[config.mk]
export PLATFORM = asap7
export DESIGN_NAME = mc_decoder
export DESIGN_NICKNAME = d
export VERILOG_FILES = /design/src/rtl/ctrl_pkg.sv /design/src/rtl/mc_decoder_alu_dec.sv /design/src/rtl/mc_decoder.sv
export SDC_FILE = /design/constraint.sdc
export NUM_CORES = 1
export LEC_CHECK = 0
export BUFFER_PORTS_ARGS = -buffer_cell BUFx2_ASAP7_75t_R
export CORE_MARGIN = 1
export CORE_UTILIZATION = 44
export CORNER = TC
export CTS_CLUSTER_DIAMETER = 8
export CTS_CLUSTER_SIZE = 10
export DETAILED_ROUTE_END_ITERATION = 8
export HOLD_SLACK_MARGIN = 6.0
export PLACE_DENSITY = 0.89
export SKIP_LAST_GASP = 1
export SYNTH_ARGS = -nofsm -noshare
export SYNTH_HDL_FRONTEND = slang
export SYNTH_SLANG_ARGS = --single-unit
[constraint.sdc]
# times in ps, capacitances in fF
create_clock -name clk -period 195 [get_ports clk]
set_input_delay 19.5 -clock clk [delete_from_list [all_inputs] [get_ports clk]]
set_output_delay 19.5 -clock clk [all_outputs]
set_load 0.5 [all_outputs]
[src/rtl/ctrl_pkg.sv]
// ctrl_pkg: shared encodings for the multicycle control unit.
//   state_t        : Moore FSM states of mc_decoder
//   ALU_*          : ALUControl codes
//   RES_*          : ResultSrc mux encodings
//   SRCB_*         : ALUSrcB mux encodings
//   OP_*           : instruction Op field classes
package ctrl_pkg;

    typedef enum logic [3:0] {
        FETCH    = 4'd0,
        DECODE   = 4'd1,
        MEMADR   = 4'd2,
        MEMREAD  = 4'd3,
        MEMWB    = 4'd4,
        MEMWRITE = 4'd5,
        EXECR    = 4'd6,
        EXECI    = 4'd7,
        ALUWB    = 4'd8,
        BRANCH   = 4'd9
    } state_t;

    localparam logic [1:0] ALU_ADD = 2'b00;
    localparam logic [1:0] ALU_SUB = 2'b01;
    localparam logic [1:0] ALU_AND = 2'b10;
    localparam logic [1:0] ALU_ORR = 2'b11;

    localparam logic [1:0] RES_ALUOUT    = 2'b00;
    localparam logic [1:0] RES_READDATA  = 2'b01;
    localparam logic [1:0] RES_ALURESULT = 2'b10;

    localparam logic [1:0] SRCB_REG  = 2'b00;
    localparam logic [1:0] SRCB_IMM  = 2'b01;
    localparam logic [1:0] SRCB_FOUR = 2'b10;

    localparam logic [1:0] OP_DP   = 2'b00;
    localparam logic [1:0] OP_MEM  = 2'b01;
    localparam logic [1:0] OP_BR   = 2'b10;
    localparam logic [1:0] OP_NONE = 2'b11;

endpackage

[src/rtl/mc_decoder_alu_dec.sv]
// alu_dec: combinational ALU operation and flag-write decode.
//   active_i        in  1  decode enabled (EXECR/EXECI only)
//   funct_i         in  5  instruction Funct[4:0] (cmd in [4:1], S bit in [0])
//   alu_control_o   out 2  ALU operation code
//   flag_w_o        out 2  [1]=NZ write, [0]=CV write (unconditioned)
module alu_dec
    import ctrl_pkg::*;
(
    input  logic       active_i,
    input  logic [4:0] funct_i,
    output logic [1:0] alu_control_o,
    output logic [1:0] flag_w_o
);

    always_comb begin
        alu_control_o = ALU_ADD;
        flag_w_o      = 2'b00;
        if (active_i) begin
            case (funct_i[4:1])
                4'b0100: begin
                    alu_control_o = ALU_ADD;
                    flag_w_o      = {funct_i[0], funct_i[0]};
                end
                4'b0010: begin
                    alu_control_o = ALU_SUB;
                    flag_w_o      = {funct_i[0], funct_i[0]};
                end
                // Logical ops never touch C/V.
                4'b0000: begin
                    alu_control_o = ALU_AND;
                    flag_w_o      = {funct_i[0], 1'b0};
                end
                4'b1100: begin
                    alu_control_o = ALU_ORR;
                    flag_w_o      = {funct_i[0], 1'b0};
                end
                // Unrecognised command: harmless ADD, no flag update.
                default: begin
                    alu_control_o = ALU_ADD;
                    flag_w_o      = 2'b00;
                end
            endcase
        end
    end

endmodule

[src/rtl/mc_decoder.sv]
// mc_decoder: multicycle control unit (Moore FSM). Produces the
// unconditioned write strobes consumed by the conditional-logic block plus
// all datapath mux/enable controls. Outputs are combinational from state
// and the instruction fields, which are held stable by the IR.
//   clk, reset       in   clock / synchronous active-low reset
//   Op, Funct, Rd    in   instruction fields [27:26], [25:20], [15:12]
//   PCS, RegW, MemW, FlagW   out  write strobes (forced 0 during reset)
//   NextPC, IRWrite          out  PC increment / IR load enables
//   AdrSrc, ResultSrc, ALUSrcA, ALUSrcB, ALUControl  out  datapath selects
//   ImmSrc, RegSrc           out  pure functions of Op
//
// Handshake: none. Each strobe is a single-cycle pulse, at most one per
// instruction; downstream samples it on the rising edge it accompanies.
module mc_decoder
    import ctrl_pkg::*;
(
    input  logic       clk,
    input  logic       reset,
    input  logic [1:0] Op,
    input  logic [5:0] Funct,
    input  logic [3:0] Rd,
    output logic       PCS,
    output logic       RegW,
    output logic       MemW,
    output logic [1:0] FlagW,
    output logic       NextPC,
    output logic       IRWrite,
    output logic       AdrSrc,
    output logic [1:0] ResultSrc,
    output logic       ALUSrcA,
    output logic [1:0] ALUSrcB,
    output logic [1:0] ALUControl,
    output logic [1:0] ImmSrc,
    output logic [1:0] RegSrc
);

    state_t state_q, state_d;
    state_t out_state;
    logic   alu_active;
    logic   branch;
    logic   reg_w_raw, mem_w_raw, next_pc_raw, ir_write_raw;
    logic [1:0] flag_w_raw;

    always_ff @(posedge clk) begin
        if (!reset) state_q <= FETCH;
        else        state_q <= state_d;
    end

    always_comb begin
        state_d = FETCH;
        case (state_q)
            FETCH:    state_d = DECODE;
            DECODE: begin
                case (Op)
                    OP_MEM:  state_d = MEMADR;
                    OP_DP:   state_d = Funct[5] ? EXECI : EXECR;
                    OP_BR:   state_d = BRANCH;
                    default: state_d = FETCH;
                endcase
            end
            MEMADR:   state_d = Funct[0] ? MEMREAD : MEMWRITE;
            MEMREAD:  state_d = MEMWB;
            EXECR:    state_d = ALUWB;
            EXECI:    state_d = ALUWB;
            default:  state_d = FETCH;
        endcase
    end

    // During reset the selects show their FETCH values, so decode as FETCH
    // and then squash every strobe below.
    assign out_state  = reset ? state_q : FETCH;
    assign alu_active = (out_state == EXECR) || (out_state == EXECI);

    alu_dec u_alu_dec (
        .active_i      (alu_active),
        .funct_i       (Funct[4:0]),
        .alu_control_o (ALUControl),
        .flag_w_o      (flag_w_raw)
    );

    always_comb begin
        reg_w_raw    = 1'b0;
        mem_w_raw    = 1'b0;
        next_pc_raw  = 1'b0;
        ir_write_raw = 1'b0;
        branch       = 1'b0;
        AdrSrc       = 1'b0;
        ResultSrc    = RES_ALUOUT;
        ALUSrcA      = 1'b0;
        ALUSrcB      = SRCB_REG;
        case (out_state)
            FETCH: begin
                ALUSrcA      = 1'b1;
                ALUSrcB      = SRCB_FOUR;
                ResultSrc    = RES_ALURESULT;
                ir_write_raw = 1'b1;
                next_pc_raw  = 1'b1;
            end
            DECODE: begin
                ALUSrcA   = 1'b1;
                ALUSrcB   = SRCB_FOUR;
                ResultSrc = RES_ALURESULT;
            end
            MEMADR:   ALUSrcB = SRCB_IMM;
            MEMREAD:  AdrSrc  = 1'b1;
            MEMWRITE: begin
                AdrSrc    = 1'b1;
                mem_w_raw = 1'b1;
            end
            MEMWB: begin
                ResultSrc = RES_READDATA;
                reg_w_raw = 1'b1;
            end
            EXECR:    ALUSrcB = SRCB_REG;
            EXECI:    ALUSrcB = SRCB_IMM;
            ALUWB:    reg_w_raw = 1'b1;
            BRANCH: begin
                ALUSrcB   = SRCB_IMM;
                ResultSrc = RES_ALURESULT;
                branch    = 1'b1;
            end
            default: ;
        endcase
    end

    assign RegW    = reset & reg_w_raw;
    assign MemW    = reset & mem_w_raw;
    assign NextPC  = reset & next_pc_raw;
    assign IRWrite = reset & ir_write_raw;
    assign FlagW   = reset ? flag_w_raw : 2'b00;
    // A register write to R15 is a PC write.
    assign PCS     = reset & ((reg_w_raw & (Rd == 4'hF)) | branch);

    assign ImmSrc  = Op;
    assign RegSrc  = {Op == OP_MEM, Op == OP_BR};

endmodule

======== Word-level counts from Yosys, hierarchy flattened ========
Cells that the tools add are included.
storage, ports and cells
  bits in registers ....................... 4
  input bits .............................. 14
  output and inout port bits .............. 19
  logic and storage cells ................. 58
cells by class
  equality and inequality tests ........... 20
  muxes and demuxes ....................... 18
  bitwise operators ....................... 6
  reductions and logical operators ........ 13
operator list
  operator              number
  $eq A4 B3 Y1 const B  7
  $eq A4 B2 Y1 const B  5
  $pmux W4 S5           1
  $eq A4 B4 Y1 const B  4
  $logic_not A4 Y1      3
  $pmux W2 S2           3
  $pmux W4 S3           1
  $reduce_or A2 Y1      6
  $eq A4 B1 Y1 const B  2
  $mux W1               7
  $mux W2               3
  $pmux W2 S3           1
  $reduce_or A3 Y1      2
  $and A1 B1 Y1         5
  $mux W4               1
  $mux W3               1
  $eq A2 B1 Y1 const B  1
  $eq A2 B2 Y1 const B  1
  $logic_not A2 Y1      1
  $logic_or A1 B1 Y1    1
  $or A1 B1 Y1          1

======== Depth between registers and ports, before layout ========
Gate-level depths: netlist (run 1).
  depth in word-level cells ............... 7
  mapped depth ............................ 4
  depth with buffers taken out ............ 3

======== Modules after synthesis ========
From an unflattened synthesis (run 1), not the netlist that was laid out.
unflattened totals
  cell total of the unflattened synthesis .. 68
  area total of the unflattened synthesis .. 7.450 µm²
by module, submodules not included
  module      times used  cells each  area an instance (µm²)  sequential area each (µm²)
  mc_decoder  1           54          5.949                   1.166
  alu_dec     1           14          1.502                   0.000

======== Least setup slack after synthesis (run 1) ========
OpenSTA, ideal clock, no wires.
  path type ............................... register to output
  start ................................... reg state_q[1]
  end ..................................... out ResultSrc[1]
  arrival ................................. 163.4 ps
  slack ................................... 12.1 ps
  cell stages (with the launch flop) ...... 4
  buffers on the path ..................... 1
  cell sequence ........................... DFFHQNx1 > BUFx2 > AND5x1 > OR2x2
between the ends
  word-level cells in the longest chain between the ends .. 4
ends and longest elaborated chain
  what                                  RTL line          RTL
  start, declared                       mc_decoder.sv:37  state_t state_q, state_d;
  start signal, assigned                mc_decoder.sv:46  else state_q <= state_d;
  $mux W4 *                             mc_decoder.sv:71  assign out_state = reset ? state_q : FETCH;
  $eq A4 B4 Y1 (tied with other cells)  mc_decoder.sv:91  case (out_state)
  $reduce_or A3 Y1 (no source line)     -
  $pmux W2 S2 *                         mc_decoder.sv:91
  end, declared                         mc_decoder.sv:29  output logic [1:0] ResultSrc,
Mark *: on every way between the ends. The rest lies on a longest branch, timed or not.

======== Worst setup path in the final report (run 1) ========
  start ................................... reg state_q[3]
  end ..................................... out ResultSrc[1]
The elaborated chain is that of the path after synthesis.

==> impl_metrics.toml, run 1 <==
[timing]
setup_viol = 15
rsz0062_at_grt = "yes"
tightestPinTransition_ps = 51.8
fin_worst_skew_ps = 1.03
maxSlewHeadroom_pct = 83.8
fin_ws_ps = -32.2
hold_viol = 0
period_needed_ps = 227
fin_crit_sh_pct = 116
slew_violations = 0
max_freq_mhz = 4400

[clocking]
clk_path_buf_depth = 2
clkSlewWorstSetupHoldPaths_ps = 9
cts-buffers-inserted = 3
clk_latency_ps = 34
htreeDepth = 1
cts.sinks = 4
cts_tree = "built"
cts_root_buf = "BUFx2"
cts_hold_buffers = 0

[yosys]
synth_compound_area_share_pct = 17.4
yosysTopAreaCell = "DFFHQNx1"
synth_fa_ha_area_share_pct = 0
synth_area_um2 = 7.19
synth_top_area_share_pct = 16.2
ys_seq_elements = 4
synth-simple-area-share_pct = 41.4
ys_warn_count = 1
yosys.area_share.xor_xnor_pct = 6.90
synth_cells = 65
synthesis.nets = 79
synth_comb_area_leader = "simple AND/OR/NAND/NOR gates"
synth.area.top_cells = "DFFHQNx1 16%, AND4x1 8.5%, AND5x2 8.1%"
synth_cell_type_count = 23
yosysSeqAreaShare_pct = 16.2
avgSynthCellArea_um2 = 0.111

[layout]
fillCellCount = 92
biggestRegsByFlops = "state_q x4"
fin_area_um2 = 11.3
seqCellArea_um2 = 1.18
multi_input_area_um2 = 4.78
area_growth_syn_to_layout_pct = 57.6
drive_gt1_share_pct = 71.2
insertedDiodeCount = 0
largest_register = "state_q"
final_common_cell = "BUFx2"
fin_nets = 120
final_cell_mix = "24 x BUFx2, 21 x BUFx3, 7 x INVx1, 6 x AND4x1"
final_cells = 132
largest_register_ffs = 4

[floorplan]
die_area_um2 = 36.5
dieWidth_um = 6.04
die_h_um = 6.04
ioPinCount = 33
rows = 14
core_area_um2 = 15.1
start_util_pct = 47.6

[run_status]
violations = "setup timing"
status = "finished with violations"

[placement]
hpwlAfterDp_um = 141
placed_area_um2 = 10.3
post-place-cells = 124
port_buffers = 32
place.gp.congestion = 0.519
dp_slack_ps = -1.86

[worst_setup_path]
path_class = "register to output port"
r2r_end = "state_q[3]"
worstPathMaxFanout = 6
crit-reg2reg-launch = "state_q[2]"
end_kind = "output port"
cp.arrival_ps = 208
critPathRequiredTime_ps = 176
cp-start-kind = "register"
ff2ff_path_depth = 5
r2r_slack_ps = 7

[grt]
grtUsageTotal_pct = 5.62
overflow = 0
grt_pass1_wl_um = 266
grt_pass1_vias = 681
grt_max_degree = 14

[power]
p_sw_mw = 0.0289
switching_share_pct = 29.3
cellPowerDensity_nw_per_um2 = 8700
vdd_drop_max_mv = 1.63
seqPwrFrac_pct = 29.5
leakagePower_nw = 12.5
power_frac_clock_pct = 24.6
p_int_mw = 0.0696
combinationalPowerShare_pct = 45.9

[run]
max-cap-violations = 0

[min_path]
hold_end = "state_q[2]"
whs_path_depth = 3
hold_class = "input port to register"
worstHoldStart = "Funct[0]"

[route]
via_count = 715
drc = 0
ant_nets = 0
vias_per_cell = 5.42
post_drt_wl_per_cell_um = 1.30
wl_um = 172
first_iter_violations = 12
dr.pass1.iters = 2
final cells by class:
class | count | share of cell area (%)
sequential | 4 | 10.4
tap | 28 | 7.21
clock buffer | 3 | 1.93
multi-input combinational | 42 | 42.2
inverter | 10 | 4.63
timing repair buffer | 45 | 33.6
power groups by stage:
| stage | sequential [mW] | combinational, mW | clock (mW) |
|---|---|---|---|
| after floorplan | 0.0282 | 0.0263 | 0 |
| after global placement | 0.0294 | 0.0390 | 0 |
| after detailed placement | 0.0295 | 0.0395 | 0 |
| after CTS | 0.0291 | 0.0446 | 0.0244 |
| after global routing | 0.0293 | 0.0471 | 0.0258 |
| final | 0.0291 | 0.0452 | 0.0243 |
synth_stat cells:
cell,count
XOR2x2,1
BUFx6f,2
AND5x2,2
AND5x1,3
BUFx3,1
OR2x2,2
BUFx2,6
AND4x2,1
AO21x2,1
OA211x2,3
NOR2x1,2
AOI21x1,1
XNOR2x2,1
OA21x2,5
INVx2,1
XOR2x1,1
AND2x2,6
INVx1,8
DFFHQNx1,4
AND3x1,5
AO21x1,2
AND4x1,6
INVx3,1
through the flow:
stage	TNS, ps	total power, mW	utilization, %	hold WS [ps]
6_report	-322	0.0986	75.0	23.9
5_1_grt	-411	0.102	75.0	23.6
4_1_cts	-297	0.0981	74.2	23.7
3_5_place_dp	-1.86	0.0689	68.4	59.9
3_3_place_gp	0	0.0684	68.4	59.3
2_1_floorplan	0	0.0545	-	37.7
routing by layer:
metal | vias up | share of wire, % | wire length, µm | track usage, %
M4 | 11 | 15 | 25 | 3.46
M7 | - | 0 | 0 | 0
M3 | 55 | 45 | 77 | 10.7
M1 | 301 | - | - | -
M2 | 348 | 36 | 62 | 11.5
M5 | 0 | 4.1 | 7 | 1.84
M6 | 0 | 0 | 0 | 0
how the worst max path moves through the flow:
stage	end	startpoint	depth (start not counted)
after floorplan	ResultSrc[1]	state_q[1]	3
after global placement	FlagW[0]	state_q[2]	5
after detailed placement	FlagW[0]	state_q[2]	5
after CTS	FlagW[0]	state_q[2]	5
after global routing	FlagW[0]	state_q[2]	5
final	ResultSrc[1]	state_q[3]	4
critical path: stages (launching register included):
cell	delay, ps
DFFHQNx2	75
AND2x4	30
AO21x1	25
OR2x2	25
BUFx2	18
cell families after synthesis:
group                     Yosys count
buffers and inverters              19
DFF                                 4
xor gates and xnor gates            3
AOI/OAI and AO/OA                  12
and+or+nand+nor                    27
repair_timing:
item / in CTS / in global routing
setup buffers: 4 / 1
gates resized for setup: 16 / 2
setup endpoints to repair: 15 / 15
pin swaps: 7 / 1
Note: power is estimated with default switching activity, not from simulation.
==> inputs of run 2 (changes only) <==
ABC_AREA = 1   (was not set)
CORE_UTILIZATION = 47   (was 44)
PLACE_DENSITY = 0.9   (was 0.89)
==> impl_metrics.toml, run 2 <==
[floorplan]
ioPinCount = 33
rows = 15
start_util_pct = 52.0
die_area_um2 = 40.9
dieWidth_um = 6.40
core_area_um2 = 17.5
die_h_um = 6.40

[layout]
final_cell_mix = "25 x BUFx2, 20 x BUFx3, 11 x NOR2x1, 8 x NAND2x1, 7 x INVx1"
postLayoutCoreUtil_pct = 78.8
insertedDiodeCount = 0
area_growth_syn_to_layout_pct = 51.6
fin_nets = 141
largest_register = "state_q"
final_cells = 155
biggestRegsByFlops = "state_q x4"
drive_gt1_share_pct = 57.6
fillCellCount = 82
fin_area_um2 = 13.8
largest_register_ffs = 4
final_common_cell = "BUFx2"

[clocking]
cts_tree = "built"
clkSlewWorstSetupHoldPaths_ps = 10
cts-buffers-inserted = 3
clk_latency_ps = 35
htreeDepth = 1
clk_path_buf_depth = 2
cts_root_buf = "BUFx2"
cts.sinks = 4

[timing]
setup_viol = 15
tightestPinTransition_ps = 56.2
fin_worst_skew_ps = 1.21
hold_viol = 0
period_needed_ps = 227
rsz0062_at_grt = "yes"
fin_crit_sh_pct = 116
slew_violations = 0
max_freq_mhz = 4410
fin_ws_ps = -32.0
maxSlewHeadroom_pct = 82.4

[worst_setup_path]
worstPathMaxFanout = 5
cp_slowest_cell = "DFFHQNx1"
crit_chain = "BUFx6f -> INVx8 -> NOR2x2 -> AND3x4 -> AO21x2 -> BUFx3"
path_class = "register to output port"
r2r_end = "state_q[3]"
cp-start-kind = "register"
ff2ff_path_depth = 6
cp_num_buf_inv = 3
critPathRequiredTime_ps = 176
crit-reg2reg-launch = "state_q[0]"
end_kind = "output port"
cpPeakStageDelay_ps = 51
r2r_slack_ps = 8
cp.arrival_ps = 207
path_delay_family = "buffers and inverters"
path_depth = 6

[route]
first_iter_violations = 6
via_count = 843
dr_wl_m4_um = 22
post_drt_wl_per_cell_um = 1.52
wl_m3_um = 128
drc = 0
dr.pass1.iters = 2
vias_per_cell = 5.44
wl_um = 235
ant_nets = 0
wirelength_m2_um = 75

[min_path]
hold_class = "input port to register"
whs_path_depth = 3
worstHoldStart = "Funct[0]"
hold_end = "state_q[1]"

[yosys]
yosysMostFrequentCell = "NOR2x1"
ys_warn_count = 1
ys.flop_type = "DFFHQNx1"
synthesis.nets = 94
synth_top_area_share_pct = 12.8
avgSynthCellArea_um2 = 0.114
synthTopCellsByCount = "13 x NOR2x1, 8 x NAND2x1, 7 x INVx1"
ys_seq_elements = 4
synth_cell_type_count = 24
yosysSeqAreaShare_pct = 12.8
synth_area_um2 = 9.10
synth_cells = 80
async_flop_share_pct = 0
synth.area.top_cells = "DFFHQNx1 13%, NOR2x1 13%, NAND2x1 7.7%"
yosysTopAreaCell = "DFFHQNx1"

[grt]
grtUsageTotal_pct = 7.37
grt_pass1_vias = 882
grt_pass1_wl_um = 389
grt_max_degree = 8
overflow = 0

[placement]
post-place-cells = 143
hpwlAfterDp_um = 182
placed_area_um2 = 12.2
dp_slack_ps = 1.84
place.gp.congestion = 0.527
port_buffers = 32

[run_status]
status = "finished with violations"
violations = "setup timing"

[power]
vdd_drop_max_mv = 2.56
total_power_mw = 0.128
leakagePower_nw = 15.2
cellPowerDensity_nw_per_um2 = 9250

[run]
max-cap-violations = 0
==> run 2: tightest hold or removal path, cell delays in order <==
cell and delay, ps:
BUFx2 17, NAND3x1 19, AOI21x1 10
==> run 2: final cells by class <==
cell class              count  area [µm²]  area share (%)
clock buffers               3       0.219            1.59
inverters                  12       0.714            5.18
multi-input cells          58        6.59            47.8
flip-flops and latches      4        1.17            8.46
well taps                  30       0.875            6.34
repair buffers             48        4.23            30.7
==> run 2: layer usage <==
metal  global-route usage [%]  share of wire, %
M2                       12.7                32
M3                       17.4                54
M4                       3.06               9.4
M5                       2.19               3.8
M6                          0                 0
M7                          0                 0
==> run 2: where the power goes <==
part	switching (mW)	internal [mW]
Sequential	0.00250	0.0278
Combinational	0.0366	0.0354
Clock	0.00981	0.0154
==> run 2: repair_timing <==
| item | CTS | global route |
|---|---|---|
| setup buffers | 7 | 2 |
| gates resized for setup | 18 | 1 |
| setup endpoints to repair | 15 | 15 |
| hold endpoints to repair | 0 | 0 |
| pin swaps | 7 | 1 |
| hold buffers | 0 | 0 |
==> run 2: logic make-up (layout without fill, tap and decap cells) <==
group | Yosys count | count (layout) | synth area share (%)
simple gates | 42 | 42 | 49.2
buf+inv | 18 | 63 | 16.7
compound gates | 16 | 16 | 21.3
flops | 4 | 4 | 12.8
==> run 2: metrics by stage <==
| step | TNS [ps] | hold slack, ps |
|---|---|---|
| after CTS | -306 | 19.1 |
| after detailed placement | 0 | 56.3 |
| after global placement | 0 | 54.6 |
| after floorplan | 0 | 33.0 |
| after global routing | -444 | 18.3 |
| final | -355 | 20.1 |
==> run 2: worst max path at each step <==
| stage | slack (ps) | to | from |
|---|---|---|---|
| global placement | 3 | ResultSrc[1] | state_q[2] |
| CTS | -30 | ResultSrc[1] | state_q[3] |
| floorplan | 9 | AdrSrc | state_q[3] |
| detailed placement | 2 | ResultSrc[1] | state_q[2] |
| global route | -39 | AdrSrc | state_q[1] |
| finish | -32 | AdrSrc | state_q[1] |
==> inputs of run 3 (changes only) <==
CORE_UTILIZATION = 45   (was 47)
CTS_CLUSTER_SIZE = 30   (was 10)
PLACE_DENSITY = 0.87   (was 0.9)
REMOVE_ABC_BUFFERS = 1   (was not set)
==> impl_metrics.toml, run 3 (synthesized netlist as in run 2, its figures left out) <==
[power]
combinationalPowerShare_pct = 57.0
total_power_mw = 0.129
power_frac_clock_pct = 19.6
vdd_drop_max_mv = 2.69
seqPwrFrac_pct = 23.4
leakagePower_nw = 16.0
switching_share_pct = 37.6
cellPowerDensity_nw_per_um2 = 9110
p_int_mw = 0.0804
p_sw_mw = 0.0485

[run_status]
status = "finished with violations"
violations = "setup timing"

[route]
ant_nets = 0
dr.pass1.iters = 2
wl_um = 220
first_iter_violations = 10
vias_per_cell = 5.21
drc = 0
via_count = 844
post_drt_wl_per_cell_um = 1.36

[min_path]
worstHoldStart = "Funct[0]"
hold_end = "state_q[1]"
hold_class = "input port to register"
whs_path_depth = 3

[grt]
overflow = 0
grt_pass1_vias = 808
grt_max_degree = 8
grt_pass1_wl_um = 344
grtUsageTotal_pct = 6.46

[timing]
fin_ws_ps = -34.2
setup_viol = 15
tightestPinTransition_ps = 51.1
whs_ps = 16.6
hold_viol = 0
fin_crit_sh_pct = 118
slew_violations = 0
rsz0062_at_grt = "yes"
period_needed_ps = 229
maxSlewHeadroom_pct = 84.0
max_freq_mhz = 4360
fin_worst_skew_ps = 1.19

[placement]
place.gp.congestion = 0.491
port_buffers = 32
hpwlAfterDp_um = 160

[worst_setup_path]
cp_slowest_cell = "DFFHQNx1"
cpPeakStageDelay_ps = 65
cp-startpoint = "state_q[3]"
cp_num_buf_inv = 2
end_kind = "output port"
path_common_cell = "BUFx3"
crit-reg2reg-launch = "state_q[2]"
critPathRequiredTime_ps = 176
cp.arrival_ps = 210
crit_chain = "BUFx3 -> NAND2x2 -> OR3x1 -> AOI21x1 -> BUFx3"
ff2ff_path_depth = 8
path_delay_family = "flip-flops"
r2r_slack_ps = 2
r2r_end = "state_q[3]"
cp-start-kind = "register"
worstPathMaxFanout = 4
path_class = "register to output port"

[floorplan]
core_area_um2 = 19.1
die_h_um = 6.50
die_area_um2 = 42.2
rows = 16
ioPinCount = 33
dieWidth_um = 6.50
start_util_pct = 47.6

[layout]
multi_input_area_um2 = 6.47
final_cell_mix = "30 x BUFx3, 21 x BUFx2, 13 x NOR2x1, 7 x INVx1, 7 x NAND2x1"
fin_nets = 146
fillCellCount = 97
insertedDiodeCount = 0
seqCellArea_um2 = 1.17
drive_gt1_share_pct = 58.5
largest_register_ffs = 4
area_growth_syn_to_layout_pct = 55.6
final_common_cell = "BUFx3"
largest_register = "state_q"
biggestRegsByFlops = "state_q x4"

[clocking]
clk_path_buf_depth = 2
cts_tree = "built"
cts-buffers-inserted = 3
cts_hold_buffers = 0
clk_latency_ps = 35
cts_root_buf = "BUFx2"
cts.sinks = 4
clkSlewWorstSetupHoldPaths_ps = 10
htreeDepth = 1

[run]
max-cap-violations = 0
## run 3: worst max path at each step
stage / end / cells past startpoint
finish: FlagW[1] / 5
global route: ALUControl[0] / 5
CTS: AdrSrc / 5
detailed placement: AdrSrc / 5
global placement: AdrSrc / 5
floorplan: AdrSrc / 4
## run 3: cell type report
type	instances	area share (%)
multi-input cells	58	45.7
repair buffers	53	33.0
flip-flops and latches	4	8.24
well taps	32	6.59
inverters	12	4.94
clock buffers	3	1.54
## run 3: routing by layer
layer  GRT usage (%)  routed length [µm]  up-vias
M1                 -                   -      354
M2              11.9                  77      418
M3              13.6                 109       57
M4              3.40                  23       15
M5              2.56                   9        0
M6                 0                   0        0
M7                 0                   0        -
## run 3: timing repair
| item | 4_1_cts | 5_1_grt |
|---|---|---|
| gates resized for setup | 10 | 6 |
| pin swaps | 11 | 4 |
| setup buffers | 8 | 8 |
| setup endpoints to repair | 15 | 15 |
## run 3: worst min-delay path, stage by stage
cell	delay, ps
BUFx2	17
NAND3x1	17
AOI21x1	9
## run 3: through the flow
step	utilization [%]	area, µm²	setup slack, ps	instances	TNS (ps)
floorplan	-	8.28	1.75	74	0
global placement	63.3	12.1	-1.46	143	-4.96
detailed placement	63.3	12.1	-4.99	143	-20.0
CTS	69.4	13.3	-34.3	154	-359
global route	74.0	14.2	-42.9	162	-493
finish	74.0	14.2	-34.2	162	-387
## run 3: power by group through the flow
stage	sequential [mW]	clock [mW]	combinational, mW
6_report	0.0302	0.0253	0.0734
5_1_grt	0.0303	0.0265	0.0765
4_1_cts	0.0302	0.0258	0.0651
3_5_place_dp	0.0308	0	0.0572
3_3_place_gp	0.0307	0	0.0566
2_1_floorplan	0.0345	0	0.0331
